The PDK used here is ASAP7 with modified .lib files: the timing, capacitance and power values were changed, while the .lef, .gds and wire RC files are unchanged. All results below are for the modified .lib, and differ from what the original PDK gives.

===== src/rtl/mm_skew_feeder_if.sv =====
// Beat bus for mm_skew_feeder: skewed lane outputs and the input handshake.
// The out_stall signal exists only when MM_FEEDER_STALL_EN is defined.
interface mm_skew_feeder_if #(
  parameter int N = 4,
  parameter int W = 8
);
  logic [N*W-1:0] in_data;
  logic           in_valid;
  logic           in_last;
  logic           in_ready;
  logic [N*W-1:0] out_data;
  logic [N-1:0]   out_valid;
  logic           busy;
  logic           done;
`ifdef MM_FEEDER_STALL_EN
  logic           out_stall;

  modport slave (
    input  in_data, in_valid, in_last, out_stall,
    output in_ready, out_data, out_valid, busy, done
  );
  modport master (
    output in_data, in_valid, in_last, out_stall,
    input  in_ready, out_data, out_valid, busy, done
  );
`else
  modport slave (
    input  in_data, in_valid, in_last,
    output in_ready, out_data, out_valid, busy, done
  );
  modport master (
    output in_data, in_valid, in_last,
    input  in_ready, out_data, out_valid, busy, done
  );
`endif
endinterface


===== src/rtl/mm_skew_feeder.sv =====
// Skews one operand matrix into the systolic array: lane i delays each beat by i extra cycles.
// Optional output stall is enabled by defining MM_FEEDER_STALL_EN.
module mm_skew_feeder #(
  parameter int N = 4,
  parameter int W = 8
) (
  input  logic             clk,
  input  logic             reset,
  mm_skew_feeder_if.slave  bus
);
  localparam int CW = $clog2(N) + 1;

  localparam logic [1:0] ST_IDLE   = 2'd0;
  localparam logic [1:0] ST_STREAM = 2'd1;
  localparam logic [1:0] ST_FLUSH  = 2'd2;

  logic [1:0]     state_reg, state_next;
  logic [CW-1:0]  flush_cnt_reg, flush_cnt_next;
  logic           done_reg, done_next;
  logic           stall;
  logic           accept;
  logic [N*W-1:0] lane_data;
  logic [N-1:0]   lane_valid;

`ifdef MM_FEEDER_STALL_EN
  assign stall = bus.out_stall;
`else
  assign stall = 1'b0;
`endif

  assign bus.in_ready  = (state_reg != ST_FLUSH) && !stall;
  assign accept        = bus.in_valid && bus.in_ready;
  assign bus.busy      = (state_reg != ST_IDLE);
  assign bus.done      = done_reg;
  assign bus.out_data  = lane_data;
  assign bus.out_valid = lane_valid;

  // done is raised on the edge where lane N-1 receives the final beat.
  always_comb begin
    state_next     = state_reg;
    flush_cnt_next = flush_cnt_reg;
    done_next      = 1'b0;
    case (state_reg)
      ST_IDLE, ST_STREAM: begin
        if (accept) begin
          if (bus.in_last) begin
            if (N == 1) begin
              state_next = ST_IDLE;
              done_next  = 1'b1;
            end else begin
              state_next     = ST_FLUSH;
              flush_cnt_next = CW'(N - 1);
            end
          end else begin
            state_next = ST_STREAM;
          end
        end
      end
      ST_FLUSH: begin
        flush_cnt_next = flush_cnt_reg - CW'(1);
        if (flush_cnt_reg == CW'(1)) begin
          state_next = ST_IDLE;
          done_next  = 1'b1;
        end
      end
      default: state_next = ST_IDLE;
    endcase
  end

  always_ff @(posedge clk) begin
    if (reset) begin
      state_reg     <= ST_IDLE;
      flush_cnt_reg <= '0;
      done_reg      <= 1'b0;
    end else if (!stall) begin
      state_reg     <= state_next;
      flush_cnt_reg <= flush_cnt_next;
      done_reg      <= done_next;
    end
  end

  // Lane gi is a chain of gi+1 stages; non-accept cycles load a zero bubble.
  genvar gi;
  generate
    for (gi = 0; gi < N; gi++) begin : g_lane
      logic [W-1:0] data_reg  [0:gi];
      logic         valid_reg [0:gi];

      always_ff @(posedge clk) begin
        if (reset) begin
          for (int s = 0; s <= gi; s++) begin
            data_reg[s]  <= '0;
            valid_reg[s] <= 1'b0;
          end
        end else if (!stall) begin
          data_reg[0]  <= accept ? bus.in_data[gi*W +: W] : '0;
          valid_reg[0] <= accept;
          for (int s = 1; s <= gi; s++) begin
            data_reg[s]  <= data_reg[s-1];
            valid_reg[s] <= valid_reg[s-1];
          end
        end
      end

      assign lane_data[gi*W +: W] = data_reg[gi];
      assign lane_valid[gi]       = valid_reg[gi];
    end
  endgenerate
endmodule


===== src/flat_wrapper.sv =====
// flat-port wrapper written by rule: the top's interface ports become plain ports
module mm_skew_feeder_flat 
#(
  parameter int N = 4,
  parameter int W = 8
)
  (clk, reset, bus_in_data, bus_in_valid, bus_in_last, bus_in_ready, bus_out_data, bus_out_valid, bus_busy, bus_done);
  mm_skew_feeder_if #(.N(N), .W(W)) bus_i ();
  input  logic clk;
  input  logic reset;
  input wire logic [$bits(bus_i.in_data)-1:0] bus_in_data;
  input wire logic [$bits(bus_i.in_valid)-1:0] bus_in_valid;
  input wire logic [$bits(bus_i.in_last)-1:0] bus_in_last;
  output wire logic [$bits(bus_i.in_ready)-1:0] bus_in_ready;
  output wire logic [$bits(bus_i.out_data)-1:0] bus_out_data;
  output wire logic [$bits(bus_i.out_valid)-1:0] bus_out_valid;
  output wire logic [$bits(bus_i.busy)-1:0] bus_busy;
  output wire logic [$bits(bus_i.done)-1:0] bus_done;
  assign bus_i.in_data = bus_in_data;
  assign bus_i.in_valid = bus_in_valid;
  assign bus_i.in_last = bus_in_last;
  assign bus_in_ready = bus_i.in_ready;
  assign bus_out_data = bus_i.out_data;
  assign bus_out_valid = bus_i.out_valid;
  assign bus_busy = bus_i.busy;
  assign bus_done = bus_i.done;
  mm_skew_feeder #(.N(N), .W(W)) u_core (.clk(clk), .reset(reset), .bus(bus_i));
endmodule

===== config.mk =====
export PLATFORM = asap7
export DESIGN_NAME = mm_skew_feeder_flat
export DESIGN_NICKNAME = d
export VERILOG_FILES = /design/src/rtl/mm_skew_feeder_if.sv /design/src/rtl/mm_skew_feeder.sv /design/src/flat_wrapper.sv
export SDC_FILE = /design/constraint.sdc
export NUM_CORES = 1
export LEC_CHECK = 0
export ABC_AREA = 0
export BC_NLDM_LIB_FILES = /design/modified/asap7sc7p5t_AO_RVT_FF_nldm_211120.lib /design/modified/asap7sc7p5t_INVBUF_RVT_FF_nldm_220122.lib /design/modified/asap7sc7p5t_OA_RVT_FF_nldm_211120.lib /design/modified/asap7sc7p5t_SIMPLE_RVT_FF_nldm_211120.lib /design/modified/asap7sc7p5t_SEQ_RVT_FF_nldm_220123.lib
export BUFFER_PORTS_ARGS = -buffer_cell BUFx2_ASAP7_75t_R
export CORE_MARGIN = 0.75
export CORE_UTILIZATION = 50
export CORNER = BC
export CTS_BUF_LIST = BUFx16f_ASAP7_75t_R
export DETAILED_ROUTE_END_ITERATION = 16
export HOLD_SLACK_MARGIN = 8.0
export PLACE_DENSITY = 0.75
export RECOVER_POWER = 50
export SLEW_MARGIN = 20
export SYNTH_ARGS = -nofsm -noshare
export SYNTH_HDL_FRONTEND = slang
export SYNTH_SLANG_ARGS = --single-unit

===== constraint.sdc =====
# times in ps, capacitances in fF
create_clock -name clk -period 435 [get_ports clk]
set_input_delay 0 -clock clk [delete_from_list [all_inputs] [get_ports clk]]
set_output_delay 0 -clock clk [all_outputs]
set_load 3 [all_outputs]

===== asap7_excerpts/config.mk =====
# Some lines of asap7/config.mk
# A value set with ?= is a default, which the design's own settings replace.
export DONT_USE_CELLS          = *x1p*_ASAP7* *xp*_ASAP7*
export DONT_USE_CELLS          += SDF* ICG*
export IO_PLACER_H             ?= M4
export IO_PLACER_V             ?= M5
export MIN_ROUTING_LAYER       ?= M2
export MIN_CLK_ROUTING_LAYER   ?= M4
export MAX_ROUTING_LAYER       ?= M7

===== asap7_excerpts/tech.lef =====
# Some lines of asap7/lef/asap7_tech_1x_201209.lef
LAYER M1
  TYPE ROUTING ;
  DIRECTION VERTICAL ;
  PITCH 0.036 ;
  WIDTH 0.018 ;
END M1
LAYER M2
  TYPE ROUTING ;
  DIRECTION HORIZONTAL ;
  WIDTH 0.018 ;
  PITCH 0.045 0.036 ;
END M2
LAYER M3
  TYPE ROUTING ;
  DIRECTION VERTICAL ;
  PITCH 0.036 ;
  WIDTH 0.018 ;
END M3
LAYER M4
  TYPE ROUTING ;
  DIRECTION HORIZONTAL ;
  PITCH 0.048 ;
  WIDTH 0.024 ;
END M4
LAYER M5
  TYPE ROUTING ;
  DIRECTION VERTICAL ;
  PITCH 0.048 ;
  WIDTH 0.024 ;
END M5
LAYER M6
  TYPE ROUTING ;
  DIRECTION HORIZONTAL ;
  PITCH 0.064 ;
  WIDTH 0.032 ;
END M6
LAYER M7
  TYPE ROUTING ;
  DIRECTION VERTICAL ;
  PITCH 0.064 ;
  WIDTH 0.032 ;
  TYPE ROUTING ;
  DIRECTION VERTICAL ;
END M7
# Some lines of asap7/lef/asap7sc7p5t_28_R_1x_220121a.lef
SITE asap7sc7p5t
  CLASS CORE ;
  SIZE 0.054 BY 0.270 ;
END asap7sc7p5t

===== asap7_excerpts/setRC.tcl =====
# Some lines of asap7/setRC.tcl
# kohm/um and fF/um, for estimates until the routed wires are extracted.
set_layer_rc -layer M2 -resistance 4.62311E-02 -capacitance 1.84542E-01
set_layer_rc -layer M3 -resistance 3.63251E-02 -capacitance 1.53955E-01
set_layer_rc -layer M4 -resistance 2.03083E-02 -capacitance 1.89434E-01
set_layer_rc -layer M5 -resistance 1.93005E-02 -capacitance 1.71593E-01
set_layer_rc -layer M6 -resistance 1.18619E-02 -capacitance 1.76146E-01
set_layer_rc -layer M7 -resistance 1.25311E-02 -capacitance 1.47030E-01
set_wire_rc -signal -resistance 3.23151E-02 -capacitance 1.73323E-01
set_wire_rc -clock -resistance 5.13971E-02 -capacitance 1.44549E-01

===== asap7_excerpts/modified/cells.lib =====
/* modified .lib: these are not the original PDK's values */
/* An excerpt, not the whole library; the values are the modified ones that the flow read. Cells:
   for some kinds of gate, the type with the most total area after synthesis of run 1. Some cells of
   the worst setup path after layout of run 1 are included. Delay tables are given for some arcs of
   that path, cut to the rows and columns near its slews and loads. The other tables are samples,
   cut to their first index points. All files have the units and conditions of the first. Everything
   else is left out. */
/* /design/modified/asap7sc7p5t_AO_RVT_FF_nldm_211120.lib (modified) */
library (asap7sc7p5t_AO_RVT_FF_nldm_211120) {
  delay_model : table_lookup;
  capacitive_load_unit (1,ff);
  leakage_power_unit : "1pW";
  time_unit : "1ps";
  voltage_unit : "1V";
  nom_voltage : 0.77;
  lu_table_template (delay_template_7x7_x1) {
    variable_1 : input_net_transition;
    variable_2 : total_output_net_capacitance;
  }
  cell (AOI211x1_ASAP7_75t_R) {
    area : 0.17496;
    leakage_power () {
      value : 56.8185;
    }
    pin (Y) {
      direction : output;
      function : "(!A1 * !B * !C) + (!A2 * !B * !C)";
      timing () {
        related_pin : "A1";
        timing_sense : negative_unate;
        timing_type : combinational;
        cell_rise (delay_template_7x7_x1) {
          index_1 ("5, 10, 20");
          index_2 ("0.72, 1.44");
          values ( \
            "14.0549, 18.0779", \
            "15.589, 19.6304", \
            "17.8529, 22.1898" \
          );
        }
      }
    }
    pin (A1) {
      direction : input;
      capacitance : 0.741774;
    }
    pin (A2) {
      direction : input;
      capacitance : 0.80757;
    }
    pin (B) {
      direction : input;
      capacitance : 0.789809;
    }
    pin (C) {
      direction : input;
      capacitance : 0.858341;
    }
  }
}
/* /design/modified/asap7sc7p5t_INVBUF_RVT_FF_nldm_220122.lib (modified) */
library (asap7sc7p5t_INVBUF_RVT_FF_nldm_211120) {
  lu_table_template (delay_template_7x7_x1) {
    variable_1 : input_net_transition;
    variable_2 : total_output_net_capacitance;
  }
  cell (BUFx2_ASAP7_75t_R) {
    area : 0.0729;
    leakage_power () {
      value : 59.1454;
    }
    pin (Y) {
      direction : output;
      function : "A";
      timing () {
        related_pin : "A";
        timing_sense : positive_unate;
        timing_type : combinational;
        cell_rise (delay_template_7x7_x1) {
          index_1 ("10, 20");
          index_2 ("1.44, 2.88, 5.76");
          values ( \
            "18.5437, 21.5197, 26.8133", \
            "22.0689, 25.0263, 30.3065" \
          );
        }
      }
    }
    pin (A) {
      direction : input;
      capacitance : 0.605894;
    }
  }
  cell (INVx1_ASAP7_75t_R) {
    area : 0.04374;
    leakage_power () {
      value : 26.4191;
    }
    pin (Y) {
      direction : output;
      function : "!A";
    }
    pin (A) {
      direction : input;
      capacitance : 0.560647;
    }
  }
  cell (INVx5_ASAP7_75t_R) {
    area : 0.10206;
    pin (Y) {
      direction : output;
      function : "!A";
      timing () {
        related_pin : "A";
        timing_sense : negative_unate;
        timing_type : combinational;
        cell_rise (delay_template_7x7_x1) {
          index_1 ("10, 20");
          index_2 ("2.88, 5.76");
          values ( \
            "4.93863, 6.56792", \
            "6.44366, 8.61167" \
          );
        }
      }
    }
    pin (A) {
      direction : input;
      capacitance : 2.6473;
    }
  }
}
/* /design/modified/asap7sc7p5t_OA_RVT_FF_nldm_211120.lib (modified) */
library (asap7sc7p5t_OA_RVT_FF_nldm_211120) {
  lu_table_template (delay_template_7x7_x1) {
    variable_1 : input_net_transition;
    variable_2 : total_output_net_capacitance;
  }
  cell (OA21x2_ASAP7_75t_R) {
    area : 0.10206;
    leakage_power () {
      value : 124.313;
    }
    pin (Y) {
      direction : output;
      function : "(A1 * B) + (A2 * B)";
      timing () {
        related_pin : "A1";
        timing_sense : positive_unate;
        timing_type : combinational;
        cell_rise (delay_template_7x7_x1) {
          index_1 ("5, 10");
          index_2 ("1.44, 2.88, 5.76");
          values ( \
            "20.5141, 23.8333, 29.5187", \
            "22.431, 25.7509, 31.4319" \
          );
        }
      }
    }
    pin (A1) {
      direction : input;
      capacitance : 0.544154;
    }
    pin (A2) {
      direction : input;
      capacitance : 0.570671;
    }
    pin (B) {
      direction : input;
      capacitance : 0.559962;
    }
  }
}
/* /design/modified/asap7sc7p5t_SIMPLE_RVT_FF_nldm_211120.lib (modified) */
library (asap7sc7p5t_SIMPLE_RVT_FF_nldm_250407) {
  lu_table_template (delay_template_7x7) {
    variable_1 : input_net_transition;
    variable_2 : total_output_net_capacitance;
  }
  power_lut_template (power_template_7x7) {
    variable_1 : input_transition_time;
    variable_2 : total_output_net_capacitance;
  }
  cell (AND2x4_ASAP7_75t_R) {
    area : 0.1458;
    cell_leakage_power : 104.186;
    leakage_power () {
      value : 104.186;
    }
    pin (Y) {
      direction : output;
      function : "(A * B)";
      internal_power () {
        related_pin : "B";
        rise_power (power_template_7x7) {
          index_1 ("5, 10");
          index_2 ("2.88, 5.76");
          values ( \
            "1.59733, 1.65123", \
            "1.57375, 1.62531" \
          );
        }
      }
    }
    pin (A) {
      direction : input;
      capacitance : 1.00418;
    }
    pin (B) {
      direction : input;
      capacitance : 0.967697;
    }
  }
  cell (AND3x4_ASAP7_75t_R) {
    area : 0.20412;
    pin (Y) {
      direction : output;
      function : "(A * B * C)";
      timing () {
        related_pin : "C";
        timing_sense : positive_unate;
        timing_type : combinational;
        cell_rise (delay_template_7x7) {
          index_1 ("5, 10");
          index_2 ("23.04, 46.08");
          values ( \
            "53.1079, 75.6677", \
            "54.3321, 76.8972" \
          );
        }
      }
    }
    pin (A) {
      direction : input;
      capacitance : 0.965881;
    }
    pin (B) {
      direction : input;
      capacitance : 0.926232;
    }
    pin (C) {
      direction : input;
      capacitance : 0.957809;
    }
  }
  cell (NAND2x1_ASAP7_75t_R) {
    area : 0.08748;
    cell_leakage_power : 78.8646;
    leakage_power () {
      value : 78.8646;
    }
    pin (Y) {
      direction : output;
      function : "(!A) + (!B)";
      timing () {
        related_pin : "A";
        timing_sense : negative_unate;
        timing_type : combinational;
        cell_rise (delay_template_7x7) {
          index_1 ("5, 10");
          index_2 ("0.72, 1.44, 2.88");
          values ( \
            "8.45288, 10.6353, 14.8777", \
            "10.2394, 12.4349, 16.7062" \
          );
        }
      }
    }
    pin (A) {
      direction : input;
      capacitance : 1.10056;
    }
    pin (B) {
      direction : input;
      capacitance : 1.10216;
    }
  }
  cell (NOR2x1_ASAP7_75t_R) {
    area : 0.08748;
    cell_leakage_power : 30.2761;
    leakage_power () {
      value : 30.2761;
    }
    pin (Y) {
      direction : output;
      function : "(!A * !B)";
      timing () {
        related_pin : "A";
        timing_sense : negative_unate;
        timing_type : combinational;
        cell_rise (delay_template_7x7) {
          index_1 ("5, 10");
          index_2 ("0.72, 1.44");
          values ( \
            "7.41358, 9.47765", \
            "8.74522, 10.8752" \
          );
        }
      }
      internal_power () {
        related_pin : "B";
        rise_power (power_template_7x7) {
          index_1 ("5, 10, 20");
          index_2 ("0.72, 1.44, 2.88");
          values ( \
            "1.02569, 1.04939, 1.06846", \
            "0.999333, 1.01899, 1.0449", \
            "0.994676, 1.00465, 1.02117" \
          );
        }
      }
    }
    pin (A) {
      direction : input;
      capacitance : 0.958707;
    }
    pin (B) {
      direction : input;
      capacitance : 0.971687;
    }
  }
  cell (OR3x1_ASAP7_75t_R) {
    area : 0.08748;
    cell_leakage_power : 74.9909;
    leakage_power () {
      value : 74.9909;
    }
    pin (Y) {
      direction : output;
      function : "(A) + (B) + (C)";
      timing () {
        related_pin : "A";
        timing_sense : positive_unate;
        timing_type : combinational;
        cell_rise (delay_template_7x7) {
          index_1 ("5, 10");
          index_2 ("0.72, 1.44, 2.88");
          values ( \
            "11.8828, 14.3587, 18.9993", \
            "13.5567, 16.0357, 20.6853" \
          );
        }
      }
    }
    pin (A) {
      direction : input;
      capacitance : 0.581789;
    }
    pin (B) {
      direction : input;
      capacitance : 0.545736;
    }
    pin (C) {
      direction : input;
      capacitance : 0.575179;
    }
  }
  cell (XNOR2x2_ASAP7_75t_R) {
    area : 0.16038;
    cell_leakage_power : 94.1626;
    leakage_power () {
      value : 94.1626;
    }
    pin (Y) {
      direction : output;
      function : "(A * B) + (!A * !B)";
      timing () {
        related_pin : "A";
        timing_sense : non_unate;
        timing_type : combinational;
        cell_rise (delay_template_7x7) {
          index_1 ("5, 10, 20");
          index_2 ("1.44, 2.88");
          values ( \
            "18.2471, 20.2424", \
            "19.2638, 21.2639", \
            "21.0434, 23.0409" \
          );
        }
      }
    }
    pin (A) {
      direction : input;
      capacitance : 1.30951;
    }
    pin (B) {
      direction : input;
      capacitance : 1.22735;
    }
  }
}
/* /design/modified/asap7sc7p5t_SEQ_RVT_FF_nldm_220123.lib (modified) */
library (asap7sc7p5t_SEQ_RVT_FF_nldm_220123) {
  lu_table_template (delay_template_7x7) {
    variable_1 : input_net_transition;
    variable_2 : total_output_net_capacitance;
  }
  power_lut_template (passive_power_template_7x1) {
    variable_1 : input_transition_time;
  }
  cell (DFFHQNx1_ASAP7_75t_R) {
    area : 0.2916;
    leakage_power () {
      value : 94.9397;
    }
    pin (QN) {
      direction : output;
      function : "IQN";
      timing () {
        related_pin : "CLK";
        timing_sense : non_unate;
        timing_type : rising_edge;
        cell_fall (delay_template_7x7) {
          index_1 ("10, 20");
          index_2 ("2.88, 5.76");
          values ( \
            "38.7855, 46.7586", \
            "41.2244, 49.2001" \
          );
        }
      }
    }
    pin (CLK) {
      direction : input;
      capacitance : 0.51157;
      internal_power () {
        when : "(!D * !QN)";
        fall_power (passive_power_template_7x1) {
          index_1 ("5, 10, 20");
          values ( \
            "1.1533, 1.14399, 1.13571" \
          );
        }
      }
    }
    pin (D) {
      direction : input;
      capacitance : 0.608923;
    }
    ff (IQN,IQNN) {
      clocked_on : "CLK";
      next_state : "!D";
    }
  }
}

Results with the modified .lib:
# Word-level counts from Yosys, hierarchy flattened
# Memories as Yosys holds them, arrays and structs flattened.
# Index checks and enable logic that the tools add are counted.
[classes]
bitwise = 19
reduce_logical = 10
n_eq_ne = 7
n_mux = 37
n_addsub = 1
[ops]
columns = ["operator", "n"]
rows = [
  ["$mux W8", 14],
  ["$or A1 B1 Y1", 18],
  ["$mux W1", 16],
  ["$reduce_or A8 Y1", 1],
  ["$mux W2", 3],
  ["$mux W3", 2],
  ["$pmux W3 S2", 1],
  ["$ne A2 B1 Y1 const B", 2],
  ["$ne A2 B2 Y1 const B", 2],
  ["$pmux W2 S2", 1],
  ["$reduce_bool A2 Y1", 2],
  ["$reduce_or A2 Y1", 2],
  ["$eq A3 B1 Y1 const B", 1],
  ["$reduce_and A3 Y1", 1],
  ["$sub A3 B1 Y3 const B", 1],
  ["$eq A2 B1 Y1 const B", 1],
  ["$eq A2 B2 Y1 const B", 1],
  ["$logic_not A2 Y1", 1],
  ["$reduce_and A2 Y1", 1],
  ["$logic_and A1 B1 Y1", 1],
  ["$not A1 Y1", 1],
  ["$reduce_or A1 Y1", 1],
]
[word_totals]
ram_bits = 90
n_memories = 8
elab_cells = 85
register_bits = 6
in_bits = 36
[memory_table]
columns = ["memory", "words", "width", "rd", "rd_ports_with_merged_regs", "write_ports", "line_no", "text"]
rows = [
  ["u_core.g_lane[3].data_reg", 4, 8, 4, 0, 4, "mm_skew_feeder.sv:86", "logic [W-1:0] data_reg [0:gi];"],
  ["u_core.g_lane[2].data_reg", 3, 8, 3, 0, 3, "mm_skew_feeder.sv:86", ""],
  ["u_core.g_lane[1].data_reg", 2, 8, 2, 0, 2, "mm_skew_feeder.sv:86", ""],
  ["u_core.g_lane[0].data_reg", 1, 8, 1, 0, 1, "mm_skew_feeder.sv:86", ""],
  ["u_core.g_lane[3].valid_reg", 4, 1, 4, 0, 4, "mm_skew_feeder.sv:87", "logic valid_reg [0:gi];"],
  ["u_core.g_lane[2].valid_reg", 3, 1, 3, 0, 3, "mm_skew_feeder.sv:87", ""],
  ["2 more memories", "-", "-", "-", "-", "-", "-", ""],
]

# Logic depth before layout (Yosys ltp)
# Gate-level depths: netlist of run 1.
[logic_depth]
ltp_word = 4
mapped_depth = 6
mapped_depth_nobuf = 5

# Least setup slack after synthesis of run 1
# Ideal clock, no wire load.
[synth_path]
path_type = "register to register"
start = "reg u_core.state_reg[0]"
end = "mem u_core.g_lane[0].data_reg[0][0]"
path_slack_ps = 261.5
n_path_buf = 1
t_required_ps = 421.4
stages_incl_launch_ff = 6
period_less_slack_ps = 173.5
arrival_time_ps = 159.9
path_cell_list = "DFFHQNx1 > AND2x4 > INVx5 > AND3x4 > BUFx6f > AND2x4"
[synth_between]
elab_chain_cells = 4
[synth_rtl]
columns = ["element", "line_no", "text"]
rows = [
  ["start, declared", "mm_skew_feeder.sv:17", "logic [1:0] state_reg, state_next;"],
  ["start signal, assigned", "mm_skew_feeder.sv:76", "state_reg <= state_next;"],
  ["$ne A2 B2 Y1", "mm_skew_feeder.sv:31", "assign bus.in_ready = (state_reg != ST_FLUSH) && !stall;"],
  ["via bus_in_ready", "flat_wrapper.sv:14", "output wire logic [$bits(bus_i.in_ready)-1:0] bus_in_ready;"],
  ["$logic_and A1 B1 Y1", "mm_skew_feeder.sv:32", "assign accept = bus.in_valid && bus.in_ready;"],
  ["$mux W8", "mm_skew_feeder.sv:96", "data_reg[0] <= accept ? bus.in_data[gi*W +: W] : '0;"],
  ["$mux W8 (no source line)", "-", ""],
  ["end, declared", "mm_skew_feeder.sv:86", ""],
]
# The timed path passes the listed nets, and every way through them passes these cells.

# Use of the excerpt's cells after synthesis of run 1
[synth_cells_by_type]
columns = ["cell_type", "n", "total_area_um2"]
rows = [
  ["DFFHQNx1", 90, 26.244],
  ["NOR2x1", 52, 4.549],
  ["AND2x4", 30, 4.374],
  ["BUFx2", 25, 1.822],
  ["INVx1", 40, 1.750],
  ["OA21x2", 3, 0.306],
  ["AND3x4", 1, 0.204],
  ["AOI211x1", 1, 0.175],
  ["NAND2x1", 2, 0.175],
  ["OR3x1", 2, 0.175],
  ["XNOR2x2", 1, 0.160],
  ["INVx5", 1, 0.102],
  ["other types (9)", 15, 1.662],
  ["total", 263, 41.699],
]

# Slew, load and delay along the final worst setup path of run 1
# Extracted parasitics: loads include the wires, and delays are computed at the effective capacitance, not at the whole load.
[layout_path_start]
path_type = "register to register"
launch_clock_arrival_ps = 48.6
[layout_path_arcs]
columns = ["cell_type", "arc", "edge_in_out", "wire_delay_in_ps", "input_slew_ps", "fanout", "load_cap_fF", "arc_delay_ps", "t_out_ps"]
rows = [
  ["DFFHQNx1", "CLK -> QN", "rise -> fall", 0.0, 11.9, 5, 4.13, 42.6, 91.2],
  ["AND2x4", "A -> Y", "fall -> fall", 0.2, 28.7, 3, 4.11, 32.0, 123.4],
  ["INVx5", "A -> Y", "fall -> rise", 0.3, 13.4, 4, 3.30, 5.7, 129.4],
  ["AND3x4", "C -> Y", "rise -> rise", 0.2, 6.6, 33, 34.92, 62.9, 192.5],
  ["AND2x4", "B -> Y", "rise -> rise", 6.1, 90.0, 1, 0.69, 35.0, 233.6],
  ["BUFx2", "A -> Y", "rise -> rise", 0.1, 10.7, 1, 0.73, 17.3, 251.0],
]
[layout_path_end]
arrival_time_ps = 251.0
t_required_ps = 475.9
path_slack_ps = 224.8

Results with the modified .lib:
==> results of run 1 <==
-- metal layers --
metal,part of all wire [%],track usage [%],routed length [um],vias to the layer above
M7,0,0,0,-
M5,5.2,3.193,30,0
M4,9.4,3.430,54,48
M1,-,-,-,1058
M2,34,11.61,193,1125
M3,51,14.97,292,116
M6,0,0,0,0
-- worst min-delay path: stages --
cell    delay [ps]
BUFx2           13
BUFx2           17
BUFx2           17
INVx1            8
AND3x1          18
-- per-stage QoR --
| stage | cell area, um2 | util [%] |
|---|---|---|
| after CTS | 58.04 | 71.38 |
| after global placement | 46.64 | 57.36 |
| after floorplan | 41.70 | - |
| after detailed placement | 46.64 | 57.36 |
| after global routing | 58.17 | 71.54 |
| final | 58.17 | 71.54 |
-- cell usage in the layout, fill, tap and decap left out, drive strengths merged --
| cell type | instances |
|---|---|
| OR3 | 2 |
| INV | 47 |
| AOI21 | 1 |
| XNOR2 | 1 |
| AND3 | 5 |
| CKINVDC | 2 |
| NOR2 | 52 |
| NAND2 | 2 |
| OA21 | 3 |
| DFFHQN | 90 |
| BUF | 187 |
| AND2 | 33 |
| AND4 | 1 |
| AOI211 | 1 |
| OA211 | 1 |
-- timing repair --
item / CTS / global route
setup buffers: 0 / 0
hold buffers: 101 / 2
hold endpoints to repair: 37 / 2
-- final timing paths --
check / startpoint / endpoint / slack, ps / cells after the start
setup reg to reg: u_core.state_reg[0] / u_core.g_lane[1].data_reg[0][6] / 225 / 5
hold / removal: reset / u_core.bus.done / 13 / 5
hold reg to reg: u_core.g_lane[1].data_reg[0][2] / u_core.g_lane[1].data_reg[0][10] / 28 / 1
setup / recovery: u_core.state_reg[0] / u_core.g_lane[1].data_reg[0][6] / 225 / 5
-- logic make-up after synthesis --
family | Yosys count
AO/OA/AOI/OAI | 6
flip-flops | 90
buffers and inverters | 71
XOR/XNOR | 1
AND/OR/NAND/NOR | 95
-- area by class of cell --
cell class,count,area [um2],area share (%)
Sequential cell,90,26.24,45.11
Clock inverter,7,1.152,1.980
Timing Repair Buffer,178,12.98,22.31
Inverter,42,1.925,3.308
Multi-Input combinational cell,102,11.07,19.02
Tap cell,66,1.925,3.308
Clock buffer,9,2.887,4.962
-- power breakdown --
part	switching, uW	total, uW	internal, uW	leakage [uW]
registers	4.87	519	514	0.00928
logic	25.9	73.0	47.1	0.0120
clock network	137	356	220	0.00247
==> metrics.md, run 1 <==
| Metric | Value |
|---|---|
| Die H | about 11 um |
| Compound-gate portion of the synthesized area | under 10% |
| Share of cells above drive strength 1 | between 50% and 60% |
| Largest register FFs | 80 |
| CP max stage delay | ~63 ps |
| Dominant synthesized flop cell | DFFHQNx1 |
| CTS buffer count | 9 |
| Final Max Tran Viols | 0 |
| Peak VDD IR | 4.658 mV |
| Latest clock arrival within the worst-skew pair | slightly below 50 ps |
| Most used cell, CP | AND2x4 |
| Total I/O pin count | 75 |
| Cells after Synth | 263 |
| Post-Place Worst Slack | 240.4 ps |
| Vias per cell | 4.751 |
| Relative slew slack | between 20% and 30% |
| Final Wtd Congestion | 0.5324 |
| Post-route insts no fill | 494 |
| Vias in the first global route | about 2500 |
| Post-synth top area share | between 60 and 70% |
| CP Launch Type | flip-flop |
| Final nets | between 400 and 500 |
| Core area | about 81 um2 |
| Clock Skew | 3.191 ps |
| Worst-Margin Slew | 249.0 ps |
| Via count | 2347 |
| # fillers | approximately 360 |
| Endpoints failing setup | 0 |
| Arr. time, crit path | 251 ps |
| Final ANT Viol Nets | 0 |
| Crit-path cells | AND2x4, INVx5, AND3x4, AND2x4, BUFx2 |
| Setup TNS | 0 ps |
| Design Power | between 900 and 1000 uW |
| Clock tree sinks | 90 |
| Fmax | 4758 MHz |
| DR pass1 iterations | 3 |
| YS warnings | 3 |
| Synth Cell Area | 41.70 um2 |
| Final Cycle Share | 48.32% |
| CTS Root Buffer Type | BUFx16f |
| 1st-iter DRT viols | 54 |
| Hold Violations, Final | 0 |
| Worst Path Required | 476 ps |
| Hold slack | 13.45 ps |
| Simple-gate share of the synthesized area | 24.44% |
| CP Class | flip-flop to flip-flop |
| Initial Utilization | 51.28% |
| Grt total ovfl | 0 |
| Area grow syn2layout | 39.51% |
| CP Buf/Inv Count | 2 |
| Longest Clk Path Bufs | 2 |
| Die Area | 113.0 um2 |
| Synth cell count leaders | DFFHQNx1 (90), NOR2x1 (52), INVx1 (40) |
| RSZ-0062 raised after global routing | false |
| #FFs+latches synth | 90 |
| H-Tree Depth | 3 |
| Largest net degree at the start of global routing | 54 |
| Post-synthesis net count | 299 |
| Diodes inserted | 0 |
| Placed insts | about 380 |
| Largest family of logic cells by synthesized area | simple AND/OR/NAND/NOR gates |
| TritonCTS clock tree | done |
| PwrDens | between 15000 and 20000 mW/mm2 |
| Yosys top cell by area | DFFHQNx1 |
| DRC violations left | 0 |
| Crit end category | flip-flop |
| Drt total wl | 572 um |
| Routed length per instance | 1.158 um |
| Max Cap Viol | 0 |
| XOR/XNOR Fraction of Synth Area | less than 1% |
| Post-Syn Area per Cell | 0.1586 um2 |
| DPL Wire Length | 317.8 um |
| CP Max Fanout | 33 |
| DIE WIDTH | between 10 and 15 um |
| Worst setup margin | about 220 ps |
| Synth cell types | 21 |
| Fin crit period | 210.2 ps |
| # rows | 33 |
| Top-count cell post-synth | DFFHQNx1 |
| CTS clk-pin slew, worst paths | 13 ps |
| Post-synthesis sequential area ratio | 62.94% |
| Status | complete, no violations |
| Slowest cell on the critical path | AND3x4 |
| First-pass GRT wire length | just under 1000 um |
| PortBufs | between 70 and 80 |
| CP delay by family, top | simple AND/OR/NAND/NOR gates |
| Pleak | between 0.02 and 0.025 uW |
| Total GRT Usage | between 6 and 7% |
| Async set-reset flop share out of synthesis | 0% |
| Post-CTS sizing | 0 |
| Worst min-delay path class | primary input to flip-flop |
| Ranking of synthesized cells by area | DFFHQNx1 (63%), NOR2x1 (11%), AND2x4 (10%) |
| Area share of fa/ha/maj cells after synthesis | 0% |
(Power assumes the default switching activity.)
==> run 2: changes to the inputs <==
==> constraint.sdc (replaced) <==
# times in ps, capacitances in fF
create_clock -name clk -period 208 [get_ports clk]
set_input_delay 0 -clock clk [delete_from_list [all_inputs] [get_ports clk]]
set_output_delay 0 -clock clk [all_outputs]
set_load 3 [all_outputs]
Results with the modified .lib:
==> metrics.md, run 2 (synthesized netlist as in run 1, its figures left out) <==
| Metric | Value |
|---|---|
| Fmax | 5087 MHz |
| Final Max Tran Viols | 0 |
| DRC violations left | 0 |
| Grt total ovfl | 0 |
| Peak VDD IR | 10.52 mV |
| Area grow syn2layout | 39.02% |
| Reg2reg path depth | 4 |
| DR pass1 iterations | 3 |
| Relative slew slack | between 30% and 40% |
| Final Wtd Congestion | 0.5136 |
| Core area | approximately 81 um2 |
| CP max stage delay | around 62 ps |
| Slowest cell on the critical path | AND3x4 |
| Final Cycle Share | 94.52% |
| Hold path cells | 4 |
| DPL Wire Length | 319.6 um |
| Share of cells above drive strength 1 | 54.57% |
| M3 wire length | 305 um |
| H-Tree Depth | 3 |
| Worst Path Required | 248 ps |
| CTS buffer count | 9 |
| Worst setup margin | 11.41 ps |
| Post-Place Worst Slack | 13.47 ps |
| Most used cell, CP | AND2x4 |
| Largest net degree at the start of global routing | 46 |
| Post-CTS sizing | 0 |
| Vias per cell | 4.710 |
| CTS clk-pin slew, worst paths | 12 ps |
| Latest clock arrival within the worst-skew pair | 49 ps |
| Total GRT Usage | 7.228% |
| Diodes inserted | 0 |
| Longest Clk Path Bufs | 2 |
| Hold Buf Count CTS | 101 |
| Crit-path cells | AND2x4, INVx5, AND3x4, AND2x4 |
| DIE WIDTH | ~11 um |
| Routed length per instance | 1.181 um |
| # fillers | 378 |
| M4 wire length | 47 um |
| CP Class | flip-flop to flip-flop |
| Vias in the first global route | 2500 |
| Crit end category | flip-flop |
| Max Cap Viol | 0 |
| RSZ-0062 raised after global routing | false |
| Post-CTS Setup Bufs | 0 |
| CP Max Fanout | 33 |
| TritonCTS clock tree | done |
| Worst-Margin Slew | between 200 and 250 ps |
| Worst min-delay path class | primary input to flip-flop |
| # rows | 33 |
| CTS Root Buffer Type | BUFx16f |
| Status | complete, no violations |
| Arr. time, crit path | 237 ps |
| Wl on M2 | 196 um |
| 1st-iter DRT viols | 56 |
| Fin crit period | 196.6 ps |
| Clock Skew | ~3.7 ps |
| PortBufs | 74 |
| Final nets | 458 |
| Pleak | 0.02335 uW |
| Die Area | between 100 and 150 um2 |
| Largest register FFs | 80 |
| Total I/O pin count | 75 |
| Endpoints failing setup | 0 |
| CP Launch Type | flip-flop |
| PwrDens | 33880 mW/mm2 |
| Via count | between 2000 and 2500 |
| Initial Utilization | 51.28% |
| First-pass GRT wire length | 1019 um |
| Most frequent cells in the layout | BUFx2 (177), DFFHQNx1 (90), NOR2x1 (52), INVx1 (41), AND2x4 (30) |
| Die H | between 10 and 15 um |
| Clock tree sinks | 90 |
| Setup TNS | 0 ps |
| Final ANT Viol Nets | 0 |
| Drt total wl | 582 um |
| Hold Violations, Final | 0 |
| Most common cell after layout, fill and taps aside | BUFx2 |
[run 2: cell types whose count changed in the layout (fill, tap and decap cells not counted), sizes merged]
cell  before  now
BUF      187  186
[run 2: area by class of cell]
type	count	area (um2)	share of cell area, %
sequential	90	26.24	45.27
timing repair buffer	177	12.90	22.26
multi-input combinational	102	11.07	19.09
clock buffer	9	2.887	4.980
inverter	42	1.925	3.320
tap	66	1.925	3.320
clock inverter	7	1.021	1.761
[run 2: worst max-delay path: cells and delay by family, from the launching register on]
kind / cells / cell delay, ps
simple gates: 3 / 130
buf+inv: 1 / 6
flops: 1 / 43
[run 2: where the power goes]
part | total [uW] | leakage (uW) | switching (uW) | internal (uW)
combinational | 154 | 0.0117 | 54.8 | 98.9
sequential | 1080 | 0.00928 | 10.2 | 1070
clock | 725 | 0.00236 | 274 | 451
[run 2: metal layers]
metal / part of all wire (%) / track usage, %
M6: 0 / 0
M2: 34 / 12.48
M7: 0 / 0
M4: 8.1 / 2.960
M3: 52 / 15.78
M5: 5.5 / 4.057
[run 2: path summary, 6_finish.rpt]
| path | slack [ps] | endpoint | start |
|---|---|---|---|
| max reg2reg | 11 | u_core.g_lane[1].data_reg[0][6] | u_core.state_reg[0] |
| max | 11 | u_core.g_lane[1].data_reg[0][6] | u_core.state_reg[0] |
| min reg2reg | 28 | u_core.g_lane[3].data_reg[3][2] | u_core.g_lane[3].data_reg[2][2] |
| min | 9 | u_core.g_lane[2].data_reg[0][6] | bus_in_data[22] |
[run 2: through the flow]
step / total power [uW] / cells / hold slack (ps) / cell area (um2) / util [%]
after floorplan: 1201 / 263 / 7.593 / 41.70 / -
after global placement: 1223 / 375 / 24.87 / 46.70 / 57.43
after detailed placement: 1224 / 375 / 25.13 / 46.70 / 57.43
after CTS: 1967 / 492 / 7.665 / 57.97 / 71.29
after global routing: 1994 / 493 / 9.378 / 57.97 / 71.29
final: 1964 / 493 / 8.654 / 57.97 / 71.29
